`config.mk`:
```
export PLATFORM = asap7
export DESIGN_NAME = hazard_control_unit
export DESIGN_NICKNAME = d
export VERILOG_FILES = /design/src/rtl/hazard_pkg.sv /design/src/rtl/stall_watchdog.sv /design/src/rtl/hazard_control_unit.sv
export SDC_FILE = /design/constraint.sdc
export NUM_CORES = 1
export LEC_CHECK = 0
export BUFFER_PORTS_ARGS = -buffer_cell BUFx3_ASAP7_75t_R
export CORE_UTILIZATION = 50
export CORNER = TC
export CTS_CLUSTER_DIAMETER = 40
export DETAILED_ROUTE_END_ITERATION = 16
export HOLD_SLACK_MARGIN = 6.0
export PLACE_DENSITY = 0.83
export SETUP_SLACK_MARGIN = 5.0
export SLEW_MARGIN = 10
export SYNTH_ARGS = -nofsm -noshare
export SYNTH_HDL_FRONTEND = slang
export SYNTH_SLANG_ARGS = --single-unit
export TNS_END_PERCENT = 30
```
`constraint.sdc`:
```
# times in ps, capacitances in fF
create_clock -name clk -period 280 [get_ports clk]
set_clock_uncertainty 10 [all_clocks]
set_input_delay 28 -clock clk [delete_from_list [all_inputs] [get_ports clk]]
set_output_delay 28 -clock clk [all_outputs]
set_load 1 [all_outputs]
```
`src/rtl/hazard_pkg.sv`:
```
// Shared stage indices and the stall-source selection record used by hazard_control_unit.
package hazard_pkg;

    localparam int unsigned IF_ID  = 0;
    localparam int unsigned ID_EX  = 1;
    localparam int unsigned EX_MEM = 2;
    localparam int unsigned MEM_WB = 3;

    localparam int unsigned STAGE_IDX_W = 8;

    // Deepest active stall source; valid=0 stands for "no stall" (s_max = -1).
    typedef struct packed {
        logic                   valid;
        logic [STAGE_IDX_W-1:0] idx;
    } stall_sel_t;

    function automatic stall_sel_t stall_merge(input stall_sel_t cur,
                                               input logic active,
                                               input logic [STAGE_IDX_W-1:0] idx);
        stall_sel_t r;
        r = cur;
        if (active && (!cur.valid || (idx > cur.idx))) begin
            r.valid = 1'b1;
            r.idx   = idx;
        end
        return r;
    endfunction

endpackage

```
`src/rtl/stall_watchdog.sv`:
```
// Counts consecutive cycles with the PC frozen and flags a stall that reaches MAX_STALL_CYCLES.
module stall_watchdog #(
    parameter int unsigned MAX_STALL_CYCLES = 255
) (
    input  logic clk,
    input  logic rst_n,
    input  logic pc_write_enable,
    output logic stall_timeout
);

    localparam int unsigned      CNT_W   = $clog2(MAX_STALL_CYCLES + 1);
    localparam logic [CNT_W-1:0] CNT_MAX = CNT_W'(MAX_STALL_CYCLES);

    logic [CNT_W-1:0] count;

    // Saturating counter; the flag follows a cycle later and drops as soon as the PC moves.
    always_ff @(posedge clk or negedge rst_n) begin
        if (!rst_n) begin
            count         <= '0;
            stall_timeout <= 1'b0;
        end else if (pc_write_enable) begin
            count         <= '0;
            stall_timeout <= 1'b0;
        end else begin
            if (count != CNT_MAX) begin
                count <= count + CNT_W'(1);
            end
            stall_timeout <= (count == CNT_MAX);
        end
    end

endmodule

```
`src/rtl/hazard_control_unit.sv`:
```
// Pipeline stall/flush/redirect controller with fetch-squash tracking and a stall watchdog.
// Optional perf counters (stall_cycles, redirect_count) are built when HAZARD_PERF_EN is defined.
module hazard_control_unit
    import hazard_pkg::*;
#(
    parameter int unsigned NUM_STAGES       = 5,
    parameter int unsigned IMEM_STAGE       = IF_ID,
    parameter int unsigned LOADUSE_STAGE    = ID_EX,
    parameter int unsigned MULDIV_STAGE     = EX_MEM,
    parameter int unsigned DMEM_STAGE       = MEM_WB,
    parameter int unsigned BRANCH_STAGE     = EX_MEM,
    parameter int unsigned MAX_STALL_CYCLES = 255,
    parameter int unsigned PERF_W           = 32
) (
    input  logic                  clk,
    input  logic                  rst_n,
    input  logic                  load_use_hazard,
    input  logic                  imem_busy,
    input  logic                  muldiv_busy,
    input  logic                  dmem_busy,
    input  logic                  branch_hazard,
    output logic                  pc_write_enable,
    output logic                  pc_redirect_sel,
    output logic [NUM_STAGES-2:0] stage_enable,
    output logic [NUM_STAGES-2:0] stage_flush,
    output logic                  squash_pending,
    output logic                  stall_timeout
`ifdef HAZARD_PERF_EN
    ,
    output logic [PERF_W-1:0]     stall_cycles,
    output logic [PERF_W-1:0]     redirect_count
`endif
);

    localparam int unsigned NUM_REGS = NUM_STAGES - 1;
    localparam logic [STAGE_IDX_W-1:0] BR_IDX = STAGE_IDX_W'(BRANCH_STAGE);

    stall_sel_t s_max_c;
    logic       redirect_ok_c;

    // Deepest asserted stall source wins.
    always_comb begin
        s_max_c = '0;
        s_max_c = stall_merge(s_max_c, imem_busy,       STAGE_IDX_W'(IMEM_STAGE));
        s_max_c = stall_merge(s_max_c, load_use_hazard, STAGE_IDX_W'(LOADUSE_STAGE));
        s_max_c = stall_merge(s_max_c, muldiv_busy,     STAGE_IDX_W'(MULDIV_STAGE));
        s_max_c = stall_merge(s_max_c, dmem_busy,       STAGE_IDX_W'(DMEM_STAGE));
    end

    // A branch frozen behind an older stall simply retries next cycle.
    assign redirect_ok_c = rst_n && branch_hazard && (!s_max_c.valid || (s_max_c.idx < BR_IDX));

    always_comb begin
        pc_write_enable = 1'b1;
        pc_redirect_sel = 1'b0;
        stage_enable    = '1;
        stage_flush     = '0;
        if (!rst_n) begin
            pc_write_enable = 1'b0;
            stage_enable    = '0;
            stage_flush     = '1;
        end else begin
            if (s_max_c.valid) begin
                pc_write_enable = 1'b0;
                for (int unsigned i = 0; i < NUM_REGS; i++) begin
                    stage_enable[i] = (STAGE_IDX_W'(i) > s_max_c.idx);
                    stage_flush[i]  = (STAGE_IDX_W'(i) == s_max_c.idx);
                end
            end
            if (redirect_ok_c) begin
                pc_write_enable = 1'b1;
                pc_redirect_sel = 1'b1;
                for (int unsigned i = 0; i < NUM_REGS; i++) begin
                    if (i < BRANCH_STAGE) begin
                        stage_flush[i] = 1'b1;
                    end
                end
            end
            if (squash_pending && !imem_busy) begin
                stage_flush[0] = 1'b1;
            end
        end
    end

    // The fetch outstanding at redirect time returns a wrong-path instruction.
    always_ff @(posedge clk or negedge rst_n) begin
        if (!rst_n) begin
            squash_pending <= 1'b0;
        end else begin
            squash_pending <= imem_busy && (redirect_ok_c || squash_pending);
        end
    end

    stall_watchdog #(
        .MAX_STALL_CYCLES (MAX_STALL_CYCLES)
    ) u_stall_watchdog (
        .clk             (clk),
        .rst_n           (rst_n),
        .pc_write_enable (pc_write_enable),
        .stall_timeout   (stall_timeout)
    );

`ifdef HAZARD_PERF_EN
    always_ff @(posedge clk or negedge rst_n) begin
        if (!rst_n) begin
            stall_cycles   <= '0;
            redirect_count <= '0;
        end else begin
            if (!pc_write_enable) begin
                stall_cycles <= stall_cycles + PERF_W'(1);
            end
            if (redirect_ok_c) begin
                redirect_count <= redirect_count + PERF_W'(1);
            end
        end
    end
`endif

endmodule

```
==> impl_results.md, run 1 <==
* Count of cell types in the netlist at 21
* GPL Wtd Cong at 0.491
* Hold_ws at 14.5 ps
* Die W at 6.13 um
* Yosys reg bits at 10
* Vias in the first global route at approximately 650
* Drt pass-1 iters at 2
* Worst-margin pin slew at 49.5 ps
* Layout fillers at 100
* Final setup vio count at 0
* Post-route DRC at 0
* Non-filler cells, final at 127
* DR WL/cell at 1.40 um
* Worst Slack Setup Final at 65.6 ps
* Inst Count DP at 120
* Post-CTS sizing at 0
* VDD IR max at 4.85 mV
* DRT M2 WL at 60 um
* Fraction of layout cells with a size suffix above 1 at roughly 44%
* Post-route antenna net violation count at 0
* GR Util M4 at 1.65%
* IO Count at 19
* Syn-to-layout area delta at 40.5%
* CTS Hold Bufs at 3
* CTS Buf Count at 3
* Sum Neg Setup Slack at 0 ps
* Total setup buffers inserted after CTS at 0
* GR Util All Layers at approximately 6.4%
* R2R Setup Slk at roughly 66 ps
* Top Usage Layer GRT: M2
* Worst Hold End: squash_pending
* Post-layout util at 72.1%
* Total power draw at 0.156 mW
* M3 WL at 90 um
* CTS tree: built
* Max-slew headroom at between 80 and 90%
* Outcome: finished clean
* Final Max Tran Viols at 0
* Initial core utilization at 51.3%
* GR Util M3 at 12.7%
* Root Driver: BUFx2
* Diode count at 0
* Final instance area at roughly 12 um2
* Worst skew pair latency at approximately 39 ps
* CTS Sinks at 10
* DP Area at 11.4 um2
* Worst endpoint required time at 242 ps
* Hold wc startpoint: imem_busy
* Setup Crit Path Kind: register to output port
* Clock-pin slew on the worst setup and hold paths at between 20 and 25 ps
* Worst R2R End: u_stall_watchdog.count[6]
* Row cnt at 15
* Hold Path Depth at 3
* First-pass GRT wire length at approximately 280 um
* Cells on worst reg2reg path at 3
* DR WL M4 at 11 um
* Total gr overflow at 0
* Avg Vias per Cell at between 5 and 6
* Minimum clock period at 214 ps
* DRT iter0 DRCs at 5
* Clock Path Buffers at 2
* Fin nets at 105
* Post-DP HPWL at 130 um
* Cell Area, Synth at 8.53 um2
* Die area at approximately 38 um2
* M2 usage at 12.8%
* Mean Syn Cell Area at 0.135 um2
* R2R Path Start: u_stall_watchdog.count[0]
* Setup crit end kind: output port
* PwrDens at 13000 nW/um2
* Sequential area share after synthesis at 44.4%
* Leak at 8.83 nW
* H-Tree Depth at 1
* Final hold vios at 0
* Gate Count Post-Synth at between 60 and 70
* Placement Setup Slack at between 60 and 70 ps
* Via count at 700
* Max Cap Violations at 0
* FMAX at 4660 MHz
* Crit-path max FO at 2
* Pin count of the biggest net entering global routing at 11
* Final period utilization at 76.6%
* Worst Path Arrival at around 180 ps
* Ys Warns at 1
* Startpoint types: register
* Total wire length at around 180 um
* CORE AREA at 16.6 um2
* IO Port Bufs at 18
* RSZ-0062 raised after global routing: no
* Die height at 6.13 um
* Worst Hold Class: input port to register
## power breakdown
group | leakage, nW | internal (mW) | switching [mW] | total, mW
Combinational | 6.77 | 0.0295 | 0.0206 | 0.0501
Clock | 0.443 | 0.0228 | 0.0148 | 0.0376
Sequential | 1.61 | 0.0531 | 0.0156 | 0.0687
## worst max-delay path: stages, from the launching register on
cell         delay [ps]
DFFASRHQNx1          64
NOR2x1               16
OR4x1                38
BUFx3                19
## worst max path at each step
stage / startpoint / end / depth (start not counted)
2_1_floorplan: u_stall_watchdog.count[0] / u_stall_watchdog.count[6] / 3
3_3_place_gp: u_stall_watchdog.count[0] / u_stall_watchdog.count[3] / 3
3_5_place_dp: u_stall_watchdog.count[0] / u_stall_watchdog.count[3] / 3
4_1_cts: squash_pending / stage_flush[0] / 3
5_1_grt: u_stall_watchdog.count[0] / u_stall_watchdog.count[3] / 3
6_report: squash_pending / stage_flush[0] / 3
## cell usage after synthesis (all sizes together)
cell	instances	area, um2
AOI21	1	0.117
NAND2	5	0.437
OAI21	2	0.233
AO21	3	0.262
AO211	1	0.233
OA211	5	0.583
OA21	2	0.204
OR4	2	0.219
OR3	4	0.365
INV	10	0.452
DFFASRHQN	10	3.79
AND2	2	0.175
OR2	5	0.467
TIEHI	1	0.0437
NOR2	4	0.350
AND3	5	0.437
NOR3	1	0.160
## layout make-up
class,count,area [um2],area share (%)
well taps,30,0.875,7.30
clock buffers,4,0.394,3.28
multi-input cells,42,4.24,35.4
flip-flops and latches,10,3.79,31.6
repair buffers,21,1.79,15.0
tie cells,10,0.437,3.65
inverters,10,0.452,3.77
## registers in the layout (all words and copies together) (netlist names)
name	flops
u_stall_watchdog.count	8
squash_pending	1
u_stall_watchdog.stall_timeout	1
## cells by family after synthesis
family	count (synthesis)	synth area share [%]
compound gates	14	19.1
flops	10	44.4
simple gates	28	30.6
other cells	1	0.513
buf+inv	10	5.30
## metal layers
metal | vias up | share of wire [%]
M4 | 20 | 6.2
M3 | 39 | 51
M6 | 0 | 0
M2 | 372 | 34
M1 | 269 | -
M7 | - | 0
M5 | 0 | 9.0
## placed cells by master (no fill, tap or decap)
cell,n
OR2x4,1
BUFx8,1
AND2x2,2
OR3x1,3
BUFx2,6
BUFx3,18
AO211x2,1
OR3x2,1
AND3x1,5
NAND2x1,5
INVx2,1
OA211x2,5
OR4x2,1
DFFASRHQNx1,10
TIEHIx1,10
INVx1,9
OAI21x1,2
OA21x2,2
OR4x1,1
NOR3x1,1
OR2x2,4
AOI21x1,1
NOR2x1,4
AO21x1,3
No activity file was read; power rests on OpenSTA's default activity.
==> run 2, diff against run 1 <==
==> constraint.sdc (replaced) <==
# times in ps, capacitances in fF
create_clock -name clk -period 210 [get_ports clk]
set_clock_uncertainty 10 [all_clocks]
set_input_delay 21 -clock clk [delete_from_list [all_inputs] [get_ports clk]]
set_output_delay 21 -clock clk [all_outputs]
set_load 1 [all_outputs]
==> run 2 against run 1 <==
  * Total power increased by 51%
  * Clock power increased by 31%
  * Global-route usage decreased by 0.37 points
  * Combinational power increased by 110%
  * Clock-buffer cell count unchanged
  * Final cell count increased by 9.4%
  * Utilization increased by 6.3 points
  * Largest cell class unchanged
  * Highest routed layer unchanged
==> impl_results.md, run 2 (synthesized netlist as in run 1, its figures left out) <==
* Outcome: finished clean
* Initial core utilization at 51.3%
* Startpoint types: register
* Inst Count DP at 125
* Top flop regs: u_stall_watchdog.count x8, squash_pending x1, u_stall_watchdog.stall_timeout x1
* DP Area at 11.8 um2
* Syn-to-layout area delta at 52.8%
* CORE AREA at 16.6 um2
* Delay-heaviest family, CP: simple AND/OR/NAND/NOR gates
* Pin count of the biggest net entering global routing at 15
* Die area at 37.6 um2
* DRT M2 WL at 59 um
* Max Cap Violations at 0
* DR WL M4 at 15 um
* Commonest non-fill, non-tap cell in the layout: BUFx3
* Total gr overflow at 0
* Final period utilization at 98.4%
* Final setup vio count at 0
* Clock power frac at 21.0%
* GR Util All Layers at 6.03%
* Largest register FFs at 8
* Final instance area at between 10 and 15 um2
* Clock Path Buffers at 2
* First-pass GRT wire length at 280 um
* CTS Buf Count at 3
* Post-CTS sizing at 0
* Slowest CP cell: DFFASRHQNx1
* Worst path cell trace: OR3x2, NOR3x1, OA211x2
* Post-layout util at 78.4%
* Sw Share at between 30% and 40%
* DR WL/cell at between 1 and 1.5 um
* Fraction of layout cells with a size suffix above 1 at between 50% and 60%
* Avg Vias per Cell at 5.29
* Total wire length at 172 um
* Root Driver: BUFx2
* Final Max Tran Viols at 0
* Buf/Inv on CP at 0
* Largest register by flop count: u_stall_watchdog.count
* CP max stage delay at 68 ps
* Comb pwr share at 44.7%
* Worst endpoint required time at 222 ps
* Internal power component at 0.163 mW
* FMAX at 4840 MHz
* Die height at 6.13 um
* Non-filler cells, final at roughly 140
* Drt pass-1 iters at 2
* M3 WL at 87 um
* Worst-margin pin slew at 47.2 ps
* IO Count at 19
* H-Tree Depth at 1
* Post-DP HPWL at 126 um
* Leak at 10.4 nW
* Psw at 0.0727 mW
* Setup Crit Path Kind: register to register
* Highest-count cells in the layout ignoring fill and taps: 30 x BUFx3, 10 x DFFASRHQNx1, 10 x TIEHIx1
* Setup crit end kind: register
* IO Port Bufs at 18
* Placement Setup Slack at -0.0906 ps
* Row cnt at 15
* Via count at 735
* Worst skew pair latency at 39 ps
* Max-slew headroom at 85.2%
* VDD IR max at 6.93 mV
* CTS tree: built
* Diode count at 0
* Clock-pin slew on the worst setup and hold paths at slightly below 20 ps
* Vias in the first global route at 713
* Seq pwr share at 34.4%
* Final hold vios at 0
* CTS Sinks at 10
* DRT iter0 DRCs at 19
* Worst Hold Class: input port to register
* RSZ-0062 raised after global routing: yes
* Fin nets at 117
* Layout fillers at 94
* GPL Wtd Cong at 0.490
* Post-route antenna net violation count at 0
* Post-route DRC at 0
* Minimum clock period at ~210 ps
* Die W at just over 6 um
* Crit-path max FO at 6
* Worst Slack Setup Final at 3.44 ps
* Worst Path Arrival at around 220 ps
* PwrDens at 18100 nW/um2
run 2: repair_timing:
item	CTS	global route
pin swaps	4	3
hold endpoints to repair	11	0
endpoints found under the setup margin	7	7
setup buffers	4	3
hold buffers	3	0
run 2: worst min-delay path, delay by kind of cell:
| kind | cells | cell delay (ps) |
|---|---|---|
| buffers and inverters | 2 | 34 |
| AOI/OAI and AO/OA | 1 | 17 |
run 2: path summary, 6_finish.rpt:
check                      depth (start not counted)                      start  slack, ps                         to
setup / recovery                                   3  u_stall_watchdog.count[2]          3  u_stall_watchdog.count[1]
setup reg to reg                                   3  u_stall_watchdog.count[2]          3  u_stall_watchdog.count[1]
hold / removal                                     3                  imem_busy          8             squash_pending
hold reg to reg                                    1  u_stall_watchdog.count[7]         58  u_stall_watchdog.count[7]
min in group asynchronous                          4                      rst_n         14  u_stall_watchdog.count[5]
max in group asynchronous                          4                      rst_n        156  u_stall_watchdog.count[6]
run 2: power by group through the flow:
| stage | Combinational [mW] | Sequential [mW] | Clock [mW] |
|---|---|---|---|
| 2_1_floorplan | 0.0527 | 0.0897 | 0 |
| 3_3_place_gp | 0.0821 | 0.0863 | 0 |
| 3_5_place_dp | 0.0827 | 0.0870 | 0 |
| 4_1_cts | 0.0970 | 0.0805 | 0.0498 |
| 5_1_grt | 0.109 | 0.0823 | 0.0515 |
| 6_report | 0.105 | 0.0811 | 0.0494 |
run 2: layer usage:
layer / share of wire [%] / track usage, %
M2: 34 / 12.8
M6: 0 / 0
M7: 0 / 0
M3: 51 / 11.7
M4: 8.7 / 2.01
M5: 5.8 / 3.28
run 2: stage by stage:
step                      power, mW  setup TNS [ps]  hold WS (ps)
after global placement        0.168               0          29.0
after floorplan               0.142               0         -10.2
final                         0.236               0          8.24
after global routing          0.243           -1.16          8.33
after detailed placement      0.170         -0.0906          29.4
after CTS                     0.227               0          7.91
run 2: cell type report:
class	count	area, um2	area share (%)
timing repair buffer	33	2.84	21.8
clock buffer	4	0.394	3.02
inverter	10	0.452	3.47
multi-input combinational	42	4.24	32.6
tap	30	0.875	6.71
sequential	10	3.79	29.1
tie	10	0.437	3.36
==> run 3, diff against run 2 <==
--- a/config.mk
+++ b/config.mk
@@ -9,6 +9,7 @@
 export CORE_UTILIZATION = 50
 export CORNER = TC
 export CTS_CLUSTER_DIAMETER = 40
+export CTS_CLUSTER_SIZE = 16
 export DETAILED_ROUTE_END_ITERATION = 16
 export HOLD_SLACK_MARGIN = 6.0
 export PLACE_DENSITY = 0.83
==> constraint.sdc (replaced) <==
# times in ps, capacitances in fF
create_clock -name clk -period 210 [get_ports clk]
set_clock_uncertainty 10 [all_clocks]
set_input_delay 31.5 -clock clk [delete_from_list [all_inputs] [get_ports clk]]
set_output_delay 31.5 -clock clk [all_outputs]
set_load 1 [all_outputs]
==> run 3 against run 2 <==
  * Critical path type is now register to output port
  * Register-to-register slack is essentially flat
  * Hold slack gained 2.0 ps
  * Via count is the same
  * Setup slack lost 7.4 ps
  * Fmax shrank 3.5%
  * The run now ends with negative setup slack unresolved
  * Sequential power is essentially flat
  * Sequential share of layout area grew 0.13 points
==> impl_results.md, run 3 (synthesized netlist as in run 1, its figures left out) <==
* Outcome: complete, but fails checks
* Failing checks: negative setup slack
* Die W at 6.13 um
* Worst Hold Class: input port to async pin
* Total wire length at around 170 um
* Highest-count cells in the layout ignoring fill and taps: 30 x BUFx3, 10 x DFFASRHQNx1, 10 x TIEHIx1
* Post-route antenna net violation count at 0
* CTS tree: built
* VDD IR max at 7.14 mV
* Startpoint types: register
* R2R Setup Slk at roughly 3 ps
* Max-slew headroom at a little under nine tenths
* Final hold vios at 0
* DR WL M4 at 15 um
* Crit-path max FO at 2
* Sum Neg Setup Slack at -3.99 ps
* Post-route DRC at 0
* Multi-input gate area at 4.24 um2
* Worst Path Arrival at 172 ps
* Die area at 37.6 um2
* DRT M2 WL at 57 um
* Avg Vias per Cell at about 5.3
* Final period utilization at 102%
* Setup crit end kind: output port
* CTS Buf Count at 3
* DR WL/cell at 1.22 um
* CP max stage delay at 64 ps
* Worst endpoint required time at 169 ps
* Cells on worst reg2reg path at 3
* Worst-margin pin slew at 47.1 ps
* Slowest CP cell: DFFASRHQNx1
* CTS Sinks at 10
* Minimum clock period at 214 ps
* Row cnt at 15
* Clock Path Buffers at 2
* Fraction of layout cells with a size suffix above 1 at 50.9%
* Total power draw at 0.235 mW
* Worst R2R End: u_stall_watchdog.count[1]
* Initial core utilization at 51.3%
* Max Cap Violations at 0
* Via count at 735
* First-pass GRT wire length at 281 um
* Setup Crit Path Kind: register to output port
* Leak at 10.3 nW
* RSZ-0062 raised after global routing: yes
* Vias in the first global route at 700
* Syn-to-layout area delta at 52.1%
* Largest register FFs at 8
* Fin nets at 116
* H-Tree Depth at 1
* Diode count at 0
* Die height at between 6 and 7 um
* R2R Path Start: u_stall_watchdog.count[2]
* FMAX at 4670 MHz
* Worst skew pair latency at a little under 40 ps
* Hold_ws at 10.3 ps
* Worst Slack Setup Final at -3.99 ps
* Commonest non-fill, non-tap cell in the layout: BUFx3
* Drt pass-1 iters at 2
* PwrDens at ~18000 nW/um2
* Worst path cell trace: NOR2x1, OR4x1, BUFx3
* Top flop regs: u_stall_watchdog.count x8, squash_pending x1, u_stall_watchdog.stall_timeout x1
* Placement Setup Slack at -0.0906 ps
* CORE AREA at 16.6 um2
* GR Util All Layers at 6.07%
* Final Max Tran Viols at 0
* Largest register by flop count: u_stall_watchdog.count
* GPL Wtd Cong at around 0.49
* Layout fillers at 95
* DP Area at 11.8 um2
* Post-DP HPWL at 126 um
* Final instance area at approximately 13 um2
* M3 WL at 84 um
* Final setup vio count at 1
* Register area at ~3.8 um2
* Buf/Inv on CP at 1
* Pin count of the biggest net entering global routing at 15
* Root Driver: BUFx2
* Total gr overflow at 0
* IO Count at 19
* IO Port Bufs at 18
* DRT iter0 DRCs at 10
* Delay-heaviest family, CP: flip-flops
* Clock-pin slew on the worst setup and hold paths at 20 ps
-- run 3: worst max path at each step --
stage,startpoint,endpoint,depth (start not counted)
CTS,squash_pending,stage_flush[0],3
detailed placement,u_stall_watchdog.count[1],u_stall_watchdog.count[3],3
finish,squash_pending,stage_flush[0],3
floorplan,u_stall_watchdog.count[0],u_stall_watchdog.count[6],3
global placement,u_stall_watchdog.count[1],u_stall_watchdog.count[6],3
global route,squash_pending,stage_flush[0],3
-- run 3: per-stage QoR --
step	utilization, %	cells
final	78.1	138
after global routing	78.1	138
after CTS	76.4	135
after detailed placement	71.1	125
after global placement	71.1	125
after floorplan	-	72
-- run 3: layer usage --
| layer | vias up | part of all wire (%) | global-route usage (%) |
|---|---|---|---|
| M2 | 377 | 34 | 13.3 |
| M7 | - | 0 | 0 |
| M5 | 0 | 6.0 | 3.40 |
| M6 | 0 | 0 | 0 |
| M1 | 291 | - | - |
| M3 | 49 | 50 | 11.5 |
| M4 | 18 | 8.9 | 1.77 |
-- run 3: where the power goes --
group,total (mW),internal (mW),switching [mW],leakage (nW)
Sequential,0.0808,0.0686,0.0122,1.61
Combinational,0.104,0.0639,0.0406,8.27
Clock,0.0495,0.0304,0.0190,0.443
Total,0.235,0.163,0.0718,10.3
-- run 3: final cells by class --
| cell class | count | share of cell area (%) |
|---|---|---|
| Multi-Input combinational cell | 42 | 32.7 |
| Tap cell | 30 | 6.74 |
| Clock buffer | 4 | 3.03 |
| Sequential cell | 10 | 29.2 |
| Inverter | 10 | 3.60 |
| Timing Repair Buffer | 32 | 21.3 |
| Tie cell | 10 | 3.37 |
-- run 3: tightest hold or removal path: cells and delay by family --
family   cells  cell delay [ps]
buf+inv      3               60
-- run 3: repair_timing --
item	4_1_cts	5_1_grt
gates resized for setup	0	1
pin swaps	7	5
hold endpoints to repair	11	0
setup buffers	4	3
setup endpoints to repair	7	8
hold buffers	2	0
